The PDK used here is IHP SG13G2 with a modified .lib file: the timing, capacitance and power values were changed, while the .lef, .gds and wire RC files are unchanged. All results below are for the modified .lib, and differ from what the original PDK gives.

===== config.mk =====
export PLATFORM = ihp-sg13g2
export DESIGN_NAME = hamming_secded_rx
export DESIGN_NICKNAME = d
export VERILOG_FILES = /design/src/rtl/hamming_secded_rx.sv
export SDC_FILE = /design/constraint.sdc
export NUM_CORES = 1
export LEC_CHECK = 0
export BUFFER_PORTS_ARGS = -buffer_cell sg13g2_buf_1
export CAP_MARGIN = 40
export CORE_MARGIN = 18
export CORE_UTILIZATION = 65
export DETAILED_ROUTE_END_ITERATION = 10
export LIB_FILES = /design/modified/sg13g2_stdcell_typ_1p20V_25C.lib
export PLACE_DENSITY = 0.85
export SLEW_MARGIN = 20
export SYNTH_ARGS = -nofsm -noshare
export SYNTH_HDL_FRONTEND = slang
export SYNTH_SLANG_ARGS = --single-unit
export TNS_END_PERCENT = 1

===== constraint.sdc =====
create_clock -name clk -period 1.2 [get_ports clk]
set_input_delay 0.06 -clock clk [delete_from_list [all_inputs] [get_ports clk]]
set_output_delay 0.06 -clock clk [all_outputs]
set_load 0.05 [all_outputs]

===== src/rtl/hamming_secded_rx.sv =====
`default_nettype none
// ============================================================================
//  Module   : hamming_secded_rx
//  Purpose  : Bit-serial receiver for start/stop framed Hamming SEC-DED
//             codewords. It oversamples the line with a programmable baud
//             divider and samples each bit near its middle. Single-bit errors
//             are corrected, double-bit errors are flagged, and the stop bit
//             is checked. The decoded word is offered on a valid/ready port.
//  Ports    : clk, rst_n (sync, active low)   - clock / reset
//             data_in                         - async serial line, idle high
//             data_out[K], out_valid, out_ready - decoded word handshake
//             syndrome[P], corrected, uncorrectable - status of held word
//             frame_err, overrun                - one-clock event pulses
//             busy                              - receiver not idle
//  Revision : 1.0 - initial parametrised release
// ============================================================================
module hamming_secded_rx #(
  parameter int K   = 8,
  parameter int P   = 4,
  parameter int DIV = 16
) (
  input  logic         clk,
  input  logic         rst_n,
  input  logic         data_in,
  output logic [K-1:0] data_out,
  output logic         out_valid,
  input  logic         out_ready,
  output logic [P-1:0] syndrome,
  output logic         corrected,
  output logic         uncorrectable,
  output logic         frame_err,
  output logic         overrun,
  output logic         busy
);

  localparam int N  = K + P + 1;
  localparam int CW = $clog2(DIV);
  localparam int IW = $clog2(N);

  localparam logic [CW-1:0] C_CNT_HALF = CW'(DIV / 2 - 1);
  localparam logic [CW-1:0] C_CNT_FULL = CW'(DIV - 1);
  localparam logic [IW-1:0] C_IDX_LAST = IW'(N - 1);

  // Every check-bit position must exist and the syndrome must be able to
  // address every Hamming position.
  generate
    if ((2 ** P) < (K + P + 1)) begin : g_bad_p_small
      $error("hamming_secded_rx: 2**P must be >= K+P+1");
    end
    if ((2 ** (P - 1)) > (K + P)) begin : g_bad_p_large
      $error("hamming_secded_rx: P too large, top check bit falls outside codeword");
    end
    if ((DIV < 4) || ((DIV % 2) != 0)) begin : g_bad_div
      $error("hamming_secded_rx: DIV must be even and >= 4");
    end
  endgenerate

  // Codeword position of data bit d: d-th non-power-of-two index in 1..N-1.
  function automatic int data_pos(input int d);
    int cnt;
    int pos;
    cnt = 0;
    pos = 0;
    for (int i = 1; i < N; i++) begin
      if ((i & (i - 1)) != 0) begin
        if (cnt == d) pos = i;
        cnt = cnt + 1;
      end
    end
    return pos;
  endfunction

  typedef enum logic [2:0] {
    S_IDLE      = 3'd0,
    S_START     = 3'd1,
    S_DATA      = 3'd2,
    S_STOP      = 3'd3,
    S_WAIT_HIGH = 3'd4
  } state_t;

  // --------------------------------------------------------------------------
  // Registers
  // --------------------------------------------------------------------------
  logic          sync1_q, rx_s_q, rx_prev_q;
  state_t        state_q, state_d;
  logic [CW-1:0] cnt_q, cnt_d;
  logic [IW-1:0] idx_q, idx_d;
  logic [N-1:0]  cw_q, cw_d;
  logic [K-1:0]  data_q, data_d;
  logic [P-1:0]  syn_q, syn_d;
  logic          corr_q, corr_d;
  logic          unc_q, unc_d;
  logic          valid_q, valid_d;
  logic          ferr_q, ferr_d;
  logic          ovr_q, ovr_d;

  logic          stop_good;
  logic          stop_bad;

  // --------------------------------------------------------------------------
  // Decode of the captured codeword (only consumed on the stop-sample cycle)
  // --------------------------------------------------------------------------
  logic [P-1:0]  syn_w;
  logic          par_w;
  logic          in_range_w;
  logic [N-1:0]  fixed_w;
  logic          corr_w;
  logic          unc_w;
  logic [K-1:0]  dec_data_w;

  always_comb begin
    syn_w      = '0;
    par_w      = ^cw_q;
    in_range_w = 1'b0;
    fixed_w    = cw_q;
    for (int i = 1; i < N; i++) begin
      if (cw_q[i]) syn_w = syn_w ^ P'(i);
    end
    // The flip is only applied when the parity says an odd number of bits
    // changed; a syndrome beyond the codeword can only come from >1 error.
    for (int i = 0; i < N; i++) begin
      if (syn_w == P'(i)) begin
        in_range_w = 1'b1;
        if (par_w) fixed_w[i] = ~cw_q[i];
      end
    end
    corr_w = par_w & in_range_w;
    unc_w  = par_w ? ~in_range_w : (syn_w != '0);
  end

  generate
    for (genvar d = 0; d < K; d++) begin : g_extract
      localparam int C_POS = data_pos(d);
      assign dec_data_w[d] = fixed_w[C_POS];
    end
  endgenerate

  // --------------------------------------------------------------------------
  // Receive FSM
  // --------------------------------------------------------------------------
  always_comb begin
    state_d   = state_q;
    cnt_d     = cnt_q;
    idx_d     = idx_q;
    cw_d      = cw_q;
    stop_good = 1'b0;
    stop_bad  = 1'b0;
    case (state_q)
      S_IDLE: begin
        if (rx_prev_q && !rx_s_q) begin
          state_d = S_START;
          cnt_d   = C_CNT_HALF;
        end
      end
      S_START: begin
        if (cnt_q == '0) begin
          if (!rx_s_q) begin
            state_d = S_DATA;
            cnt_d   = C_CNT_FULL;
            idx_d   = '0;
          end else begin
            state_d = S_IDLE;
          end
        end else begin
          cnt_d = cnt_q - CW'(1);
        end
      end
      S_DATA: begin
        if (cnt_q == '0) begin
          for (int i = 0; i < N; i++) begin
            if (idx_q == IW'(i)) cw_d[i] = rx_s_q;
          end
          cnt_d = C_CNT_FULL;
          if (idx_q == C_IDX_LAST) begin
            state_d = S_STOP;
          end else begin
            idx_d = idx_q + IW'(1);
          end
        end else begin
          cnt_d = cnt_q - CW'(1);
        end
      end
      S_STOP: begin
        if (cnt_q == '0) begin
          if (rx_s_q) begin
            stop_good = 1'b1;
            state_d   = S_IDLE;
          end else begin
            stop_bad  = 1'b1;
            state_d   = S_WAIT_HIGH;
          end
        end else begin
          cnt_d = cnt_q - CW'(1);
        end
      end
      S_WAIT_HIGH: begin
        // A held-low line (break) must not look like a fresh start bit.
        if (rx_s_q) state_d = S_IDLE;
      end
      default: state_d = S_IDLE;
    endcase
  end

  // --------------------------------------------------------------------------
  // Output holding register and handshake
  // --------------------------------------------------------------------------
  always_comb begin
    data_d  = data_q;
    syn_d   = syn_q;
    corr_d  = corr_q;
    unc_d   = unc_q;
    valid_d = valid_q;
    ferr_d  = stop_bad;
    ovr_d   = 1'b0;
    if (stop_good) begin
      if (!valid_q || out_ready) begin
        data_d  = dec_data_w;
        syn_d   = syn_w;
        corr_d  = corr_w;
        unc_d   = unc_w;
        valid_d = 1'b1;
      end else begin
        ovr_d = 1'b1;
      end
    end else if (valid_q && out_ready) begin
      valid_d = 1'b0;
    end
  end

  always_ff @(posedge clk) begin
    if (!rst_n) begin
      sync1_q   <= 1'b1;
      rx_s_q    <= 1'b1;
      rx_prev_q <= 1'b1;
      state_q   <= S_IDLE;
      cnt_q     <= '0;
      idx_q     <= '0;
      cw_q      <= '0;
      data_q    <= '0;
      syn_q     <= '0;
      corr_q    <= 1'b0;
      unc_q     <= 1'b0;
      valid_q   <= 1'b0;
      ferr_q    <= 1'b0;
      ovr_q     <= 1'b0;
    end else begin
      sync1_q   <= data_in;
      rx_s_q    <= sync1_q;
      rx_prev_q <= rx_s_q;
      state_q   <= state_d;
      cnt_q     <= cnt_d;
      idx_q     <= idx_d;
      cw_q      <= cw_d;
      data_q    <= data_d;
      syn_q     <= syn_d;
      corr_q    <= corr_d;
      unc_q     <= unc_d;
      valid_q   <= valid_d;
      ferr_q    <= ferr_d;
      ovr_q     <= ovr_d;
    end
  end

  assign data_out      = data_q;
  assign syndrome      = syn_q;
  assign corrected     = corr_q;
  assign uncorrectable = unc_q;
  assign out_valid     = valid_q;
  assign frame_err     = ferr_q;
  assign overrun       = ovr_q;
  assign busy          = (state_q != S_IDLE);

endmodule
`default_nettype wire


===== ihp-sg13g2_excerpts/config.mk =====
# From ihp-sg13g2/config.mk (excerpt)
# The design's config.mk overrides what is set with ?=.
export DONT_USE_CELLS += \
sg13g2_lgcp_1 \
sg13g2_sighold \
sg13g2_slgcp_1 \
sg13g2_dfrbp_2
export CORE_MARGIN ?= 17.5
export PLACE_DENSITY ?= 0.65
export MIN_ROUTING_LAYER    ?= Metal2
export MAX_ROUTING_LAYER    ?= Metal5

===== ihp-sg13g2_excerpts/tech.lef =====
# From ihp-sg13g2/lef/sg13g2_tech.lef (excerpt)
LAYER Metal1
  TYPE ROUTING ;
  DIRECTION HORIZONTAL ;
  PITCH 0.42 ;
  WIDTH 0.16 ;
END Metal1
LAYER Metal2
  TYPE ROUTING ;
  DIRECTION VERTICAL ;
  PITCH 0.48 ;
  WIDTH 0.20 ;
END Metal2
LAYER Metal3
  TYPE ROUTING ;
  DIRECTION HORIZONTAL ;
  PITCH 0.42 ;
  WIDTH 0.20 ;
END Metal3
LAYER Metal4
  TYPE ROUTING ;
  DIRECTION VERTICAL ;
  PITCH 0.48 ;
  WIDTH 0.20 ;
END Metal4
LAYER Metal5
  TYPE ROUTING ;
  DIRECTION HORIZONTAL ;
  PITCH 0.42 ;
  WIDTH 0.20 ;
END Metal5
# From ihp-sg13g2/lef/sg13g2_stdcell.lef (excerpt)
SITE CoreSite
  CLASS CORE ;
  SIZE 0.48 BY 3.78 ;
END CoreSite

===== ihp-sg13g2_excerpts/setRC.tcl =====
# From ihp-sg13g2/setRC.tcl (excerpt)
# kohm/um and pF/um, for estimates until the routed wires are extracted.
set_layer_rc -layer Metal2 -resistance 2.53519E-03 -capacitance 1.69121E-04
set_layer_rc -layer Metal3 -resistance 1.54329E-03 -capacitance 1.82832E-04
set_layer_rc -layer Metal4 -resistance 6.31424E-04 -capacitance 1.66454E-04
set_layer_rc -layer Metal5 -resistance 6.84051E-04 -capacitance 8.57431E-05
set_wire_rc -signal -resistance 2.07259E-03 -capacitance 1.73072E-04
set_wire_rc -clock -resistance 2.48603E-03 -capacitance 1.44812E-04

===== ihp-sg13g2_excerpts/modified/cells.lib =====
/* modified .lib (not the original values) */
/* An excerpt, not the whole library; the values are the modified ones that the flow read. Cells:
   for some kinds of gate, the type with the most instances after synthesis (run 1). It also covers
   part of the worst setup path after layout (run 1). Delay tables are given for some arcs of that
   path, cut to the rows and columns near its slews and loads. Of an arc's conditions, only those
   that set its delay on the path are kept. Further tables are examples, with their first few index
   points only. Everything else is left out. */
/* /design/modified/sg13g2_stdcell_typ_1p20V_25C.lib (modified) */
library (sg13g2_stdcell_typ_1p20V_25C) {
  delay_model : table_lookup;
  capacitive_load_unit (1,pf);
  leakage_power_unit : "1pW";
  time_unit : "1ns";
  voltage_unit : "1V";
  nom_voltage : 1.2;
  power_lut_template (POWER_7x7ds1) {
    variable_1 : input_transition_time;
    variable_2 : total_output_net_capacitance;
  }
  lu_table_template (TIMING_DELAY_7x7ds1) {
    variable_1 : input_net_transition;
    variable_2 : total_output_net_capacitance;
  }
  power_lut_template (passive_POWER_7x1ds1) {
    variable_1 : input_transition_time;
  }
  cell (sg13g2_a21o_1) {
    area : 12.7008;
    pin (X) {
      direction : "output";
      function : "((A1*A2)+B1)";
      timing () {
        related_pin : "B1";
        timing_sense : positive_unate;
        timing_type : combinational;
        when : "(A1 * !A2)";
        cell_fall (TIMING_DELAY_7x7ds1) {
          index_1 ("0.0186, 0.0966, 0.174");
          index_2 ("0.001, 0.0234");
          values ( \
            "0.0630981, 0.108327", \
            "0.085785, 0.131274", \
            "0.102311, 0.148863" \
          );
        }
      }
    }
    pin (A1) {
      direction : "input";
      capacitance : 0.00282628;
    }
    pin (A2) {
      direction : "input";
      capacitance : 0.00291963;
    }
    pin (B1) {
      direction : "input";
      capacitance : 0.0027369;
    }
  }
  cell (sg13g2_a21oi_1) {
    area : 9.072;
    cell_leakage_power : 152.254;
    pin (Y) {
      direction : "output";
      function : "!((A1*A2)+B1)";
    }
    pin (A1) {
      direction : "input";
      capacitance : 0.00313448;
    }
    pin (A2) {
      direction : "input";
      capacitance : 0.00317147;
    }
    pin (B1) {
      direction : "input";
      capacitance : 0.00299342;
    }
  }
  cell (sg13g2_and2_1) {
    area : 9.072;
    cell_leakage_power : 272.468;
    pin (X) {
      direction : "output";
      function : "(A*B)";
      timing () {
        related_pin : "B";
        timing_sense : positive_unate;
        timing_type : combinational;
        cell_rise (TIMING_DELAY_7x7ds1) {
          index_1 ("0.0186, 0.0966, 0.174");
          index_2 ("0.001, 0.0234");
          values ( \
            "0.0488964, 0.0963978", \
            "0.0702296, 0.118276", \
            "0.0847734, 0.133646" \
          );
        }
      }
    }
    pin (A) {
      direction : "input";
      capacitance : 0.00203405;
    }
    pin (B) {
      direction : "input";
      capacitance : 0.0020289;
    }
  }
  cell (sg13g2_buf_1) {
    area : 7.2576;
    cell_leakage_power : 228.356;
    pin (X) {
      direction : "output";
      function : "A";
      timing () {
        related_pin : "A";
        timing_sense : positive_unate;
        timing_type : combinational;
        cell_rise (TIMING_DELAY_7x7ds1) {
          index_1 ("0.0186, 0.0966");
          index_2 ("0.0234, 0.039");
          values ( \
            "0.0899457, 0.123935", \
            "0.116398, 0.150443" \
          );
        }
      }
    }
    pin (A) {
      direction : "input";
      capacitance : 0.00221812;
    }
  }
  cell (sg13g2_dfrbpq_1) {
    area : 48.9888;
    cell_leakage_power : 903.613;
    pin (Q) {
      direction : "output";
      function : "IQ";
      timing () {
        related_pin : "CLK";
        timing_sense : non_unate;
        timing_type : rising_edge;
        cell_fall (TIMING_DELAY_7x7ds1) {
          index_1 ("0.0186, 0.0966");
          index_2 ("0.001, 0.0234, 0.039, 0.0648");
          values ( \
            "0.0817711, 0.110833, 0.129177, 0.159455", \
            "0.101704, 0.130832, 0.14925, 0.179512" \
          );
        }
      }
    }
    pin (CLK) {
      direction : "input";
      capacitance : 0.00243732;
      internal_power () {
        rise_power (passive_POWER_7x1ds1) {
          index_1 ("0.0186, 0.0966, 0.174");
          values ( \
            "0.0149132, 0.0143917, 0.0144273" \
          );
        }
      }
    }
    pin (D) {
      direction : "input";
      capacitance : 0.00124927;
    }
    pin (RESET_B) {
      direction : "input";
      capacitance : 0.00447626;
    }
    ff (IQ,IQN) {
      clear : "RESET_B'";
      clocked_on : "CLK";
      next_state : "D";
    }
  }
  cell (sg13g2_inv_1) {
    area : 5.4432;
    cell_leakage_power : 128.527;
    pin (Y) {
      direction : "output";
      function : "!(A)";
      timing () {
        related_pin : "A";
        timing_sense : negative_unate;
        timing_type : combinational;
        cell_rise (TIMING_DELAY_7x7ds1) {
          index_1 ("0.0186, 0.0966");
          index_2 ("0.001, 0.0234");
          values ( \
            "0.0172743, 0.0713134", \
            "0.0334601, 0.106998" \
          );
        }
      }
    }
    pin (A) {
      direction : "input";
      capacitance : 0.00226529;
    }
  }
  cell (sg13g2_mux2_1) {
    area : 18.144;
    cell_leakage_power : 339.948;
    pin (X) {
      direction : "output";
      function : "(!S*A0)+(S*A1)";
      timing () {
        related_pin : "A0";
        timing_sense : positive_unate;
        timing_type : combinational;
        cell_rise (TIMING_DELAY_7x7ds1) {
          index_1 ("0.0186, 0.0966, 0.174");
          index_2 ("0.001, 0.0234, 0.039");
          values ( \
            "0.0606548, 0.114873, 0.148953", \
            "0.08792, 0.142394, 0.176548", \
            "0.106474, 0.161633, 0.195897" \
          );
        }
      }
    }
    pin (A0) {
      direction : "input";
      capacitance : 0.00311422;
    }
    pin (A1) {
      direction : "input";
      capacitance : 0.00323076;
    }
    pin (S) {
      direction : "input";
      capacitance : 0.00565635;
    }
  }
  cell (sg13g2_nand3_1) {
    area : 9.072;
    cell_leakage_power : 165.651;
    pin (Y) {
      direction : "output";
      function : "!(A*B*C)";
      timing () {
        related_pin : "A";
        timing_sense : negative_unate;
        timing_type : combinational;
        cell_rise (TIMING_DELAY_7x7ds1) {
          index_1 ("0.0186, 0.0966, 0.174");
          index_2 ("0.001, 0.0234");
          values ( \
            "0.0174206, 0.0607833", \
            "0.0335201, 0.0900102", \
            "0.0415089, 0.113236" \
          );
        }
      }
      internal_power () {
        related_pin : "C";
        rise_power (POWER_7x7ds1) {
          index_1 ("0.0186, 0.0966, 0.174");
          index_2 ("0.001, 0.0234, 0.039");
          values ( \
            "0.00221195, 0.00222316, 0.0021859", \
            "0.00201227, 0.00212281, 0.00211736", \
            "0.0020686, 0.00206976, 0.00209966" \
          );
        }
      }
    }
    pin (A) {
      direction : "input";
      capacitance : 0.00279338;
    }
    pin (B) {
      direction : "input";
      capacitance : 0.00291921;
    }
    pin (C) {
      direction : "input";
      capacitance : 0.00288979;
    }
  }
  cell (sg13g2_nor2_1) {
    area : 7.2576;
    cell_leakage_power : 97.0205;
    pin (Y) {
      direction : "output";
      function : "!(A+B)";
    }
    pin (A) {
      direction : "input";
      capacitance : 0.00352719;
    }
    pin (B) {
      direction : "input";
      capacitance : 0.00338611;
    }
  }
  cell (sg13g2_nor3_2) {
    area : 16.3296;
    pin (Y) {
      direction : "output";
      function : "!(A+B+C)";
      timing () {
        related_pin : "B";
        timing_sense : negative_unate;
        timing_type : combinational;
        cell_rise (TIMING_DELAY_7x7ds1) {
          index_1 ("0.0186, 0.0966");
          index_2 ("0.001, 0.0468");
          values ( \
            "0.0401125, 0.167025", \
            "0.055331, 0.185063" \
          );
        }
      }
    }
    pin (A) {
      direction : "input";
      capacitance : 0.00668124;
    }
    pin (B) {
      direction : "input";
      capacitance : 0.00667209;
    }
    pin (C) {
      direction : "input";
      capacitance : 0.00646335;
    }
  }
  cell (sg13g2_o21ai_1) {
    area : 9.072;
    cell_leakage_power : 193.759;
    pin (Y) {
      direction : "output";
      function : "!((A1+A2)*B1)";
      timing () {
        related_pin : "A1";
        timing_sense : negative_unate;
        timing_type : combinational;
        cell_rise (TIMING_DELAY_7x7ds1) {
          index_1 ("0.0186, 0.0966, 0.174");
          index_2 ("0.001, 0.0234, 0.039");
          values ( \
            "0.043447, 0.145358, 0.21514", \
            "0.0619764, 0.166421, 0.236387", \
            "0.0740246, 0.184447, 0.254669" \
          );
        }
      }
    }
    pin (A1) {
      direction : "input";
      capacitance : 0.00354013;
    }
    pin (A2) {
      direction : "input";
      capacitance : 0.00350763;
    }
    pin (B1) {
      direction : "input";
      capacitance : 0.00337011;
    }
  }
  cell (sg13g2_or3_1) {
    area : 12.7008;
    cell_leakage_power : 199.954;
    pin (X) {
      direction : "output";
      function : "(A+B+C)";
    }
    pin (A) {
      direction : "input";
      capacitance : 0.00236075;
    }
    pin (B) {
      direction : "input";
      capacitance : 0.00230014;
    }
    pin (C) {
      direction : "input";
      capacitance : 0.0021868;
    }
  }
  cell (sg13g2_or4_1) {
    area : 14.5152;
    pin (X) {
      direction : "output";
      function : "(A+B+C+D)";
      timing () {
        related_pin : "B";
        timing_sense : positive_unate;
        timing_type : combinational;
        cell_fall (TIMING_DELAY_7x7ds1) {
          index_1 ("0.0186, 0.0966, 0.174");
          index_2 ("0.0234, 0.039, 0.0648");
          values ( \
            "0.236067, 0.272356, 0.326957", \
            "0.259548, 0.295996, 0.350495", \
            "0.277514, 0.314169, 0.368857" \
          );
        }
      }
    }
    pin (A) {
      direction : "input";
      capacitance : 0.00235494;
    }
    pin (B) {
      direction : "input";
      capacitance : 0.00227241;
    }
    pin (C) {
      direction : "input";
      capacitance : 0.00224259;
    }
    pin (D) {
      direction : "input";
      capacitance : 0.00216788;
    }
  }
  cell (sg13g2_tiehi) {
    area : 7.2576;
    cell_leakage_power : 70.26;
    pin (L_HI) {
      direction : "output";
      function : "1";
    }
  }
  cell (sg13g2_xnor2_1) {
    area : 14.5152;
    cell_leakage_power : 309.68;
    pin (Y) {
      direction : "output";
      function : "!(A^B)";
      timing () {
        related_pin : "A";
        timing_sense : non_unate;
        timing_type : combinational;
        cell_rise (TIMING_DELAY_7x7ds1) {
          index_1 ("0.0186, 0.0966, 0.174");
          index_2 ("0.001, 0.0234, 0.039");
          values ( \
            "0.028286, 0.0969358, 0.1437", \
            "0.0426077, 0.113663, 0.160617", \
            "0.0515045, 0.128111, 0.17547" \
          );
        }
      }
      internal_power () {
        related_pin : "B";
        rise_power (POWER_7x7ds1) {
          index_1 ("0.0186, 0.0966");
          index_2 ("0.001, 0.0234");
          values ( \
            "0.00914786, 0.00910984", \
            "0.00876009, 0.00894139" \
          );
        }
      }
    }
    pin (A) {
      direction : "input";
      capacitance : 0.00444121;
    }
    pin (B) {
      direction : "input";
      capacitance : 0.00401976;
    }
  }
}

# results with the modified .lib
-- Cells and area after synthesis (run 1), for the excerpt's cell types
- cells by type (library cell ; number ; area (µm²)):
    nand3_1 ; 45 ; 408.2
    dfrbpq_1 ; 44 ; 2155.5
    a21oi_1 ; 25 ; 226.8
    nor2_1 ; 21 ; 152.4
    xnor2_1 ; 18 ; 261.3
    and2_1 ; 13 ; 117.9
    o21ai_1 ; 11 ; 99.8
    mux2_1 ; 10 ; 181.4
    a21o_1 ; 9 ; 114.3
    inv_1 ; 8 ; 43.5
    buf_1 ; 7 ; 50.8
    nor3_2 ; 3 ; 49.0
    or3_1 ; 3 ; 38.1
    or4_1 ; 1 ; 14.5
    tiehi ; 1 ; 7.3
    types not in the excerpt (16) ; 100 ; 970.6
    all cells ; 319 ; 4891.5

-- Worst setup path after layout (run 1), arc by arc
Extracted parasitics: loads include the wires, and delays are computed at the effective capacitance, not at the whole load.
- kind: reg2reg
- launch clock arrival: 0.1684 ns
- arc by arc (library cell ; pins ; edge in and out ; input wire delay (ns) ; input slew (ns) ; load (pF) ; cell delay (ns)):
    dfrbpq_1 ; CLK to Q ; rise to fall ; 0.0000 ; 0.0299 ; 0.0309 ; 0.1223
    or4_1 ; B to X ; fall to fall ; 0.0002 ; 0.0531 ; 0.0251 ; 0.2502
    nor3_2 ; B to Y ; fall to rise ; 0.0003 ; 0.0957 ; 0.0094 ; 0.0790
    and2_1 ; B to X ; rise to rise ; 0.0001 ; 0.0655 ; 0.0222 ; 0.1068
    buf_1 ; A to X ; rise to rise ; 0.0002 ; 0.0689 ; 0.0380 ; 0.1382
    nand3_1 ; C to Y ; rise to fall ; 0.0005 ; 0.1248 ; 0.0049 ; 0.0775
    a21o_1 ; B1 to X ; fall to fall ; 0.0001 ; 0.0520 ; 0.0058 ; 0.0826
    nand3_1 ; A to Y ; fall to rise ; 0.0001 ; 0.0244 ; 0.0024 ; 0.0213
- arrival: 1.0477 ns
- data required time: 1.3110 ns
- slack: 0.2633 ns

# results with the modified .lib
==> results of run 1 <==
## layout by cell type (no fill, tap or decap), drive strengths merged
cell / netlist / layout
tiehi: 1 / 44
nand3: 45 / 45
o21ai: 11 / 11
a22oi: 4 / 4
nand3b: 2 / 2
nand4: 2 / 2
and3: 1 / 1
mux2: 10 / 10
a21oi: 25 / 25
nor4: 2 / 2
nor2b: 5 / 5
nand2: 36 / 36
nor3: 21 / 21
nor2: 21 / 21
nand2b: 13 / 13
buf: 16 / 51
or3: 3 / 3
a21o: 9 / 9
or4: 1 / 1
xor2: 7 / 7
and2: 13 / 13
dfrbpq: 44 / 44
or2: 1 / 1
dlygate4sd3: 0 / 1
inv: 8 / 8
xnor2: 18 / 18
## per-layer routing
layer,track usage (%),up-vias
Metal1,-,1238
Metal2,20.7,1003
Metal3,11.0,74
Metal4,0,0
Metal5,0,-
## through the flow
| step | utilization, % | setup slack, ps |
|---|---|---|
| after floorplan | - | 419 |
| after global placement | 73.7 | 318 |
| after detailed placement | 73.7 | 275 |
| after CTS | 76.3 | 271 |
| after global routing | 76.3 | 198 |
| final | 76.3 | 263 |
## worst max-delay path, cell delays in order (launching register included)
cell and delay, ps:
dfrbpq_1 120, or4_1 250, nor3_2 80, and2_1 110, buf_1 140, nand3_1 80
a21o_1 80, nand3_1 20
## logic make-up (layout without fill, tap and decap cells)
group	count (synthesis)	in the layout	synth area share, %
XOR/XNOR	25	25	7.42
AND/OR/NAND/NOR	166	166	30.1
other	1	44	0.148
multiplexers	10	10	3.71
flip-flops	44	44	44.1
AO/OA/AOI/OAI	49	49	9.90
buffers and inverters	24	60	4.64
## sequential cells by signal (all words and copies together) (netlist names)
register / count
frame_err: 1
syndrome: 4
uncorrectable: 1
rx_s_q: 1
data_out: 8
out_valid: 1
cw_q: 13
idx_q: 4
cnt_q: 4
overrun: 1
state_q: 3
rx_prev_q: 1
sync1_q: 1
corrected: 1
## where the power goes
group	switching [mW]	total, mW	internal [mW]
Clock	0.307	0.626	0.319
Sequential	0.0332	2.77	2.73
Combinational	0.159	0.270	0.111
Total	0.499	3.66	3.16
## layout make-up
type,count,area (um^2)
repair buffers,39,292
inverters,8,43.5
flip-flops and latches,44,2160
fillers,336,1710
tie cells,44,319
clock buffers,13,167
multi-input cells,250,2500
## worst min-delay path by stage
| stage | end | slack, ps | cells after the start |
|---|---|---|---|
| 5_1_grt | overrun | 20 | 3 |
| 3_5_place_dp | rx_s_q | 150 | 1 |
| 6_report | overrun | 30 | 3 |
| 3_3_place_gp | rx_s_q | 140 | 1 |
| 2_1_floorplan | sync1_q | 120 | 1 |
| 4_1_cts | overrun | 20 | 3 |
==> flow_metrics.py, run 1 <==
metrics = {
    "setup_path": {
        "cp-end-kind": "flip-flop",
        "setup.worst_path.start": "cnt_q[0]",
        "r2r_slack_ps": 260,
        "required_ps": 1310,
        "timing.rr.start": "cnt_q[0]",
        "reg2reg_depth": 7,
        "r2r_end": "data_out[0]",
        "critical_path_class": "flip-flop to flip-flop",
        "cp_max_fo": 8,
        "crit_end": "data_out[0]",
        "worst_setup_path_start_kind": "flip-flop",
        "worst_ep_arrival_time_ps": 1050,
    },
    "timing": {
        "drv_fanout": 0,
        "min_period_ps": 937,
        "finalCritPeriodShare_pct": 78.1,
        "maxSlewViolCount": 0,
        "hold_viol_final": 0,
        "rsz0062_at_grt": "false",
        "tns_ps": 0,
        "tightest_slew_ps": 209,
        "max_freq_ghz": 1.07,
        "slew_headroom_pct": 91.7,
        "hold_ws_ps": 30.2,
        "skew_ps": 4.69,
        "final-setup-viol-count": 0,
    },
    "min_path": {
        "worstHoldPathType": "input pin to flip-flop",
        "hp-start": "out_ready",
    },
    "drt": {
        "vias": 2315,
        "wl_metal3_mm": 3.22,
        "drt_pass1_iterations": 4,
        "drt_iter0_drc": 149,
        "dr.max_layer_used": "Metal4",
        "wl_per_cell_um": 19.6,
        "via_per_inst": 5.82,
        "wl_metal2_mm": 4.15,
        "drc_errors": 0,
        "wl_mm": 7.80,
        "postRouteAntennaNets": 0,
        "dr_wl_metal4_um": 428,
    },
    "yosys": {
        "synth_seq_cells": 44,
        "syn_area_per_cell_um2": 15.3,
        "synthFlopType": "dfrbpq_1",
        "synthTopCellsByArea": "dfrbpq_1 44%, nand3_1 8.3%, nand2_1 5.3%",
        "yosysUniqueCellTypes": 31,
        "yosysTopAreaCellShare_pct": 44.1,
        "synth.yosys.warnings": 1,
        "yosysTopAreaCell": "dfrbpq_1",
        "synth_most_common_cell": "nand3_1",
        "synth_commonest_cells": "45 x nand3_1, 44 x dfrbpq_1, 36 x nand2_1, 25 x a21oi_1, 21 x nor2_1",
        "yosysSeqAreaShare_pct": 44.1,
        "synthCells": 319,
        "syn-cell-area_mm2": 0.00489,
    },
    "pwr": {
        "vdd_ir_drop_max_mv": 8.35,
        "leakage_nw": 186,
        "finalPower_mw": 3.66,
        "power_density_mw_per_mm2": 668,
    },
    "finish": {
        "layout.nets": 400,
        "area_growth_syn_to_layout_pct": 12.0,
        "antenna_cells": 0,
        "finalNonFillerCells": 398,
        "final_layout_size_suffix_gt1_share_pct": 4.52,
        "postLayoutCellArea_mm2": 0.00548,
    },
    "clock_network": {
        "cts_hold_buffers": 1,
        "htree_levels": 3,
        "clock_path_buffers": 2,
        "cts.repair.resized": 0,
        "clk_latency_ps": 170,
        "clk_pin_slew_ps": 30,
        "cts_made_buffers": 9,
        "cts_tree": "built",
        "ctsRootBufferMaster": "buf_4",
        "clock_sinks": 44,
        "cts_setup_buffers": 0,
    },
    "placement": {
        "place_area_mm2": 0.00530,
        "port_buffers": 21,
        "place_inst": 384,
        "hpwl_mm": 6.07,
        "gp_congestion": 0.456,
    },
    "die": {
        "fp.dieH_um": 123,
        "row_count": 22,
        "n_tap_cell": 0,
        "core-area_mm2": 0.00719,
        "start_util_pct": 68.1,
        "die-area_mm2": 0.0151,
        "ios": 22,
        "die_x_um": 123,
    },
    "job": {
        "drv_cap": 0,
    },
    "global_route": {
        "gr-total-overflow": 0,
        "grt_pass1_wl_mm": 13.4,
        "antenna_found_initial": 0,
        "grt_pass1_vias": 2317,
        "grt.total_usage_pct": 7.60,
        "grt_start_max_net_pins": 9,
    },
    "outcome": {
        "outcome": "finished clean",
    },
}
(Power assumes the default switching activity.)
==> inputs of run 2 (changes only) <==
ABC_AREA = 1   (was unset)
CORE_UTILIZATION = 59   (was 65)
PLACE_DENSITY = 0.78   (was 0.85)
clock period = 0.9 ns   (was 1.2 ns; I/O delays follow)
# results with the modified .lib
==> run 2 against run 1 <==
Compared with the run above: design area shrank 8.5%; highest routed layer unchanged; sequential power grew 44%; clock-buffer cell count is the same.
==> flow_metrics.py, run 2 <==
metrics = {
    "outcome": {
        "outcome": "finished clean",
    },
    "global_route": {
        "antenna_found_initial": 0,
        "grt_start_max_net_pins": 9,
        "grt_pass1_wl_mm": 11.6,
        "gr-total-overflow": 0,
        "grt_pass1_vias": 2068,
        "grt.total_usage_pct": 7.01,
    },
    "setup_path": {
        "required_ps": 1010,
        "timing.rr.start": "cnt_q[0]",
        "crit_path_max_incr_delay_ps": 130,
        "worst_setup_path_start_kind": "flip-flop",
        "crit_path_top_delay_cell": "buf_1",
        "cp_max_fo": 7,
        "setup.worst_path.start": "cnt_q[0]",
        "worst_ep_arrival_time_ps": 890,
        "path_cells": "nor2_2, nand3_1, buf_1, nor2_2, nand3_1, inv_1, nand2_1, o21ai_1, a21oi_1",
        "cp-end-kind": "flip-flop",
        "reg2reg_depth": 9,
        "critical_path_class": "flip-flop to flip-flop",
    },
    "die": {
        "fp.dieH_um": 122,
        "die-area_mm2": 0.0149,
        "die_x_um": 122,
        "n_tap_cell": 0,
        "start_util_pct": 61.5,
        "core-area_mm2": 0.00711,
        "ios": 22,
        "row_count": 22,
    },
    "timing": {
        "max_freq_ghz": 1.28,
        "hold_viol_final": 0,
        "maxSlewViolCount": 0,
        "finalCritPeriodShare_pct": 86.9,
        "tns_ps": 0,
        "min_period_ps": 782,
        "skew_ps": 3.86,
        "drv_fanout": 0,
        "slew_headroom_pct": 93.0,
        "rsz0062_at_grt": "false",
        "tightest_slew_ps": 175,
        "final-setup-viol-count": 0,
    },
    "yosys": {
        "syn_area_per_cell_um2": 15.0,
        "synthXorXnorAreaFrac_pct": 9.63,
        "synth_mux_area_share_pct": 0,
        "synth_commonest_cells": "44 x dfrbpq_1, 36 x a21oi_1, 32 x nor2_1, 31 x inv_1, 31 x o21ai_1",
        "yosysTopAreaCell": "dfrbpq_1",
        "yosysUniqueCellTypes": 21,
        "synthCells": 291,
        "synthTopCellsByArea": "dfrbpq_1 49%, xnor2_1 7.6%, a21oi_1 7.5%",
        "synth_most_common_cell": "dfrbpq_1",
        "synth_compound_area_share_pct": 13.9,
        "synth.yosys.warnings": 1,
        "synthSimpleGateAreaFrac_pct": 20.0,
        "synth_seq_cells": 44,
        "syn-cell-area_mm2": 0.00437,
        "synth_comb_area_leader": "simple AND/OR/NAND/NOR gates",
        "synthFlopType": "dfrbpq_1",
        "yosysSeqAreaShare_pct": 49.3,
        "yosysTopAreaCellShare_pct": 49.3,
    },
    "pwr": {
        "leakage_nw": 208,
        "vdd_ir_drop_max_mv": 11.7,
        "finalPower_mw": 5.74,
        "power_density_mw_per_mm2": 1140,
    },
    "clock_network": {
        "cts_tree": "built",
        "clk_pin_slew_ps": 30,
        "htree_levels": 3,
        "clock_path_buffers": 2,
        "cts.repair.resized": 0,
        "cts_setup_buffers": 0,
        "clk_latency_ps": 170,
        "ctsRootBufferMaster": "buf_4",
        "clock_sinks": 44,
        "cts_made_buffers": 9,
    },
    "placement": {
        "place_area_mm2": 0.00483,
        "port_buffers": 21,
        "gp_congestion": 0.445,
        "hpwl_mm": 5.51,
        "place_inst": 358,
    },
    "drt": {
        "drc_errors": 0,
        "wl_metal3_mm": 3.11,
        "wl_per_cell_um": 18.5,
        "vias": 1994,
        "wl_metal2_mm": 3.62,
        "drt_iter0_drc": 88,
        "postRouteAntennaNets": 0,
        "wl_mm": 6.88,
        "via_per_inst": 5.36,
        "dr_wl_metal4_um": 146,
        "drt_pass1_iterations": 4,
    },
    "finish": {
        "finalNonFillerCells": 372,
        "layout.nets": 374,
        "area_growth_syn_to_layout_pct": 14.7,
        "largest_reg_flops": 13,
        "antenna_cells": 0,
        "final_layout_size_suffix_gt1_share_pct": 5.65,
        "n_fill_cell": 351,
        "largest_register": "cw_q",
        "layout_common_cells": "44 x dfrbpq_1, 44 x tiehi, 36 x a21oi_1",
        "postLayoutCellArea_mm2": 0.00502,
    },
    "min_path": {
        "worstHoldPathType": "input pin to flip-flop",
        "whs_path_depth": 3,
        "hp-start": "out_ready",
    },
    "job": {
        "drv_cap": 0,
    },
}
-- run 2: changes by cell type after synthesis, sizes merged, moves of 11 or more --
| cell | previous run | this run |
|---|---|---|
| a21oi | 25 | 36 |
| nor2 | 21 | 35 |
| inv | 8 | 34 |
| nand3 | 45 | 16 |
| and2 | 13 | 0 |
| nand2 | 36 | 25 |
| o21ai | 11 | 31 |
-- run 2: what timing repair did --
action	in CTS	in global routing
endpoints found under the setup margin	0	0
hold buffers	0	1
endpoints found under the hold margin	0	1
-- run 2: power by group --
group | total [mW] | switching (mW) | internal [mW]
Combinational | 0.930 | 0.608 | 0.322
Sequential | 3.99 | 0.0922 | 3.90
Clock | 0.818 | 0.392 | 0.425
Total | 5.74 | 1.09 | 4.65
-- run 2: per-stage QoR --
step | hold WS, ps | setup WS, ps | util (%)
after global routing | 22.0 | 12.9 | 70.6
after global placement | 142 | 131 | 68.0
after floorplan | 103 | 251 | -
after CTS | 2.50 | 116 | 70.4
final | 26.8 | 118 | 70.6
after detailed placement | 151 | 125 | 68.0
-- run 2: critical path, delay by kind of cell (launching register included) --
| kind | cells | cell delay (ps) |
|---|---|---|
| AOI/OAI and AO/OA | 2 | 80 |
| buffers and inverters | 2 | 190 |
| DFF | 1 | 110 |
| and+or+nand+nor | 5 | 330 |
-- run 2: area by class of cell --
cell class | instances | area, um^2 | area share, %
tie | 44 | 319 | 6.37
inverter | 34 | 194 | 3.87
multi-input combinational | 203 | 1910 | 38.0
clock buffer | 13 | 167 | 3.33
timing repair buffer | 34 | 274 | 5.46
sequential | 44 | 2160 | 43.0
-- run 2: per-layer routing --
metal / global-route usage, % / up-vias / share of wire (%)
Metal5: 0 / - / 0
Metal4: 0 / 0 / 2.1
Metal3: 11.5 / 38 / 45
Metal2: 17.2 / 862 / 53
Metal1: - / 1094 / -
-- run 2: worst paths after layout --
kind,slack (ps),endpoint
min reg2reg,150,rx_s_q
max reg2reg,120,cw_q[1]
max,120,cw_q[1]
min,30,overrun
-- run 2: logic make-up (layout without fill, tap and decap cells) --
family | count (synthesis) | count (layout)
AOI/OAI and AO/OA | 67 | 67
xor gates and xnor gates | 29 | 29
buffers and inverters | 43 | 81
DFF | 44 | 44
other | 1 | 44
and+or+nand+nor | 107 | 107
==> inputs of run 3 (changes only) <==
CORE_UTILIZATION = 61   (was 59)
CTS_BUF_LIST = sg13g2_buf_8   (was unset)
MAX_ROUTING_LAYER = Metal4   (was unset)
PLACE_DENSITY = 0.81   (was 0.78)
# results with the modified .lib
==> run 3 against run 2 <==
Compared with the run above: global-route usage grew 3.0 points; non-clock buffer count shrank 1; utilization grew 1.7 points; largest cell class unchanged; largest power group unchanged.
==> flow_metrics.py, run 3 (synthesized netlist as in run 2, its figures left out) <==
metrics = {
    "outcome": {
        "outcome": "finished clean",
    },
    "clock_network": {
        "ctsRootBufferMaster": "buf_8",
        "cts_tree": "built",
        "cts.repair.resized": 0,
        "clock_path_buffers": 2,
        "clk_latency_ps": 130,
        "cts_hold_buffers": 0,
        "cts_made_buffers": 9,
        "clk_pin_slew_ps": 20,
        "cts_setup_buffers": 0,
        "htree_levels": 3,
        "clock_sinks": 44,
    },
    "setup_path": {
        "cp-end-kind": "flip-flop",
        "worst_setup_path_start_kind": "flip-flop",
        "crit_path_max_incr_delay_ps": 130,
        "cp_max_fo": 7,
        "path_cells": "nor2_2, nand3_1, buf_1, nor2_2, nand3_1, inv_1, nand2_1, o21ai_1, a21oi_1",
        "critical_path_class": "flip-flop to flip-flop",
        "worst_ep_arrival_time_ps": 840,
        "crit_path_top_delay_cell": "buf_1",
        "required_ps": 970,
    },
    "drt": {
        "dr_wl_metal4_um": 137,
        "dr.max_layer_used": "Metal4",
        "vias": 1952,
        "wl_per_cell_um": 18.5,
        "wl_metal2_mm": 3.83,
        "wl_metal3_mm": 2.90,
        "drt_iter0_drc": 84,
        "drc_errors": 0,
        "via_per_inst": 5.26,
        "drt_pass1_iterations": 4,
        "postRouteAntennaNets": 0,
        "wl_mm": 6.86,
    },
    "finish": {
        "layout.nets": 373,
        "layout_common_cells": "44 x dfrbpq_1, 44 x tiehi, 36 x a21oi_1",
        "finalNonFillerCells": 371,
        "antenna_cells": 0,
        "seq_area_mm2": 0.00216,
        "largest_register": "cw_q",
        "largest_reg_flops": 13,
        "area_growth_syn_to_layout_pct": 15.5,
        "n_fill_cell": 369,
        "final_layout_size_suffix_gt1_share_pct": 4.04,
        "multi_input_area_mm2": 0.00191,
    },
    "timing": {
        "max_freq_ghz": 1.29,
        "tns_ps": 0,
        "hold_viol_final": 0,
        "drv_fanout": 0,
        "slew_headroom_pct": 92.9,
        "min_period_ps": 775,
        "skew_ps": 2.13,
        "finalCritPeriodShare_pct": 86.1,
        "maxSlewViolCount": 0,
        "rsz0062_at_grt": "false",
        "final-setup-viol-count": 0,
        "tightest_slew_ps": 179,
    },
    "pwr": {
        "vdd_ir_drop_max_mv": 9.47,
        "leakage_nw": 193,
        "power_density_mw_per_mm2": 1210,
    },
    "global_route": {
        "grt_pass1_vias": 2028,
        "grt.total_usage_pct": 9.96,
        "antenna_found_initial": 0,
        "grt_pass1_wl_mm": 11.5,
        "grt_start_max_net_pins": 9,
        "gr-total-overflow": 0,
    },
    "die": {
        "ios": 22,
        "die_x_um": 121,
        "row_count": 22,
        "core-area_mm2": 0.00699,
        "die-area_mm2": 0.0146,
        "fp.dieH_um": 121,
        "n_tap_cell": 0,
        "start_util_pct": 62.6,
    },
    "placement": {
        "port_buffers": 21,
        "gp_congestion": 0.543,
        "hpwl_mm": 5.39,
        "place_inst": 358,
    },
    "job": {
        "drv_cap": 0,
    },
    "min_path": {
        "worstHoldPathType": "input pin to flip-flop",
    },
}
==> run 3: per-layer routing <==
metal	GRT usage [%]	vias up
Metal5	-	-
Metal4	0	0
Metal3	10.8	34
Metal2	18.7	825
Metal1	-	1093
==> run 3: power breakdown <==
part | internal [mW] | total [mW] | switching [mW]
clock | 0.710 | 1.17 | 0.463
combinational | 0.316 | 0.909 | 0.592
sequential | 3.91 | 4.01 | 0.0936
==> run 3: worst max-delay path: cells and delay by family, from the launching register on <==
family | cells | cell delay (ps)
AND/OR/NAND/NOR | 5 | 320
flip-flops | 1 | 110
buffers and inverters | 2 | 190
AO/OA/AOI/OAI | 2 | 90
==> run 3: layout make-up <==
| type | instances | area share [%] |
|---|---|---|
| flip-flops and latches | 44 | 42.7 |
| repair buffers | 33 | 4.74 |
| tie cells | 44 | 6.33 |
| clock inverters | 4 | 0.431 |
| clock buffers | 9 | 4.21 |
| multi-input cells | 203 | 37.7 |
| inverters | 34 | 3.85 |
==> run 3: through the flow <==
stage / hold WS, ps / total power [mW] / utilization, % / cell area (um^2) / setup slack, ps
floorplan: 103 / 4.78 / - / 4680 / 251
global placement: 140 / 4.91 / 68.9 / 4810 / 154
detailed placement: 143 / 4.93 / 68.9 / 4810 / 143
CTS: 16.6 / 6.11 / 72.3 / 5050 / 138
global route: 18.2 / 6.32 / 72.3 / 5050 / 31.5
finish: 20.4 / 6.09 / 72.3 / 5050 / 125
==> run 3: path summary, 6_finish.rpt <==
path | start | endpoint | slack [ps] | depth (start not counted)
setup / recovery | cnt_q[0] | cw_q[1] | 120 | 9
hold / removal | data_in | sync1_q | 20 | 2
hold reg to reg | sync1_q | rx_s_q | 150 | 1
setup reg to reg | cnt_q[0] | cw_q[1] | 120 | 9
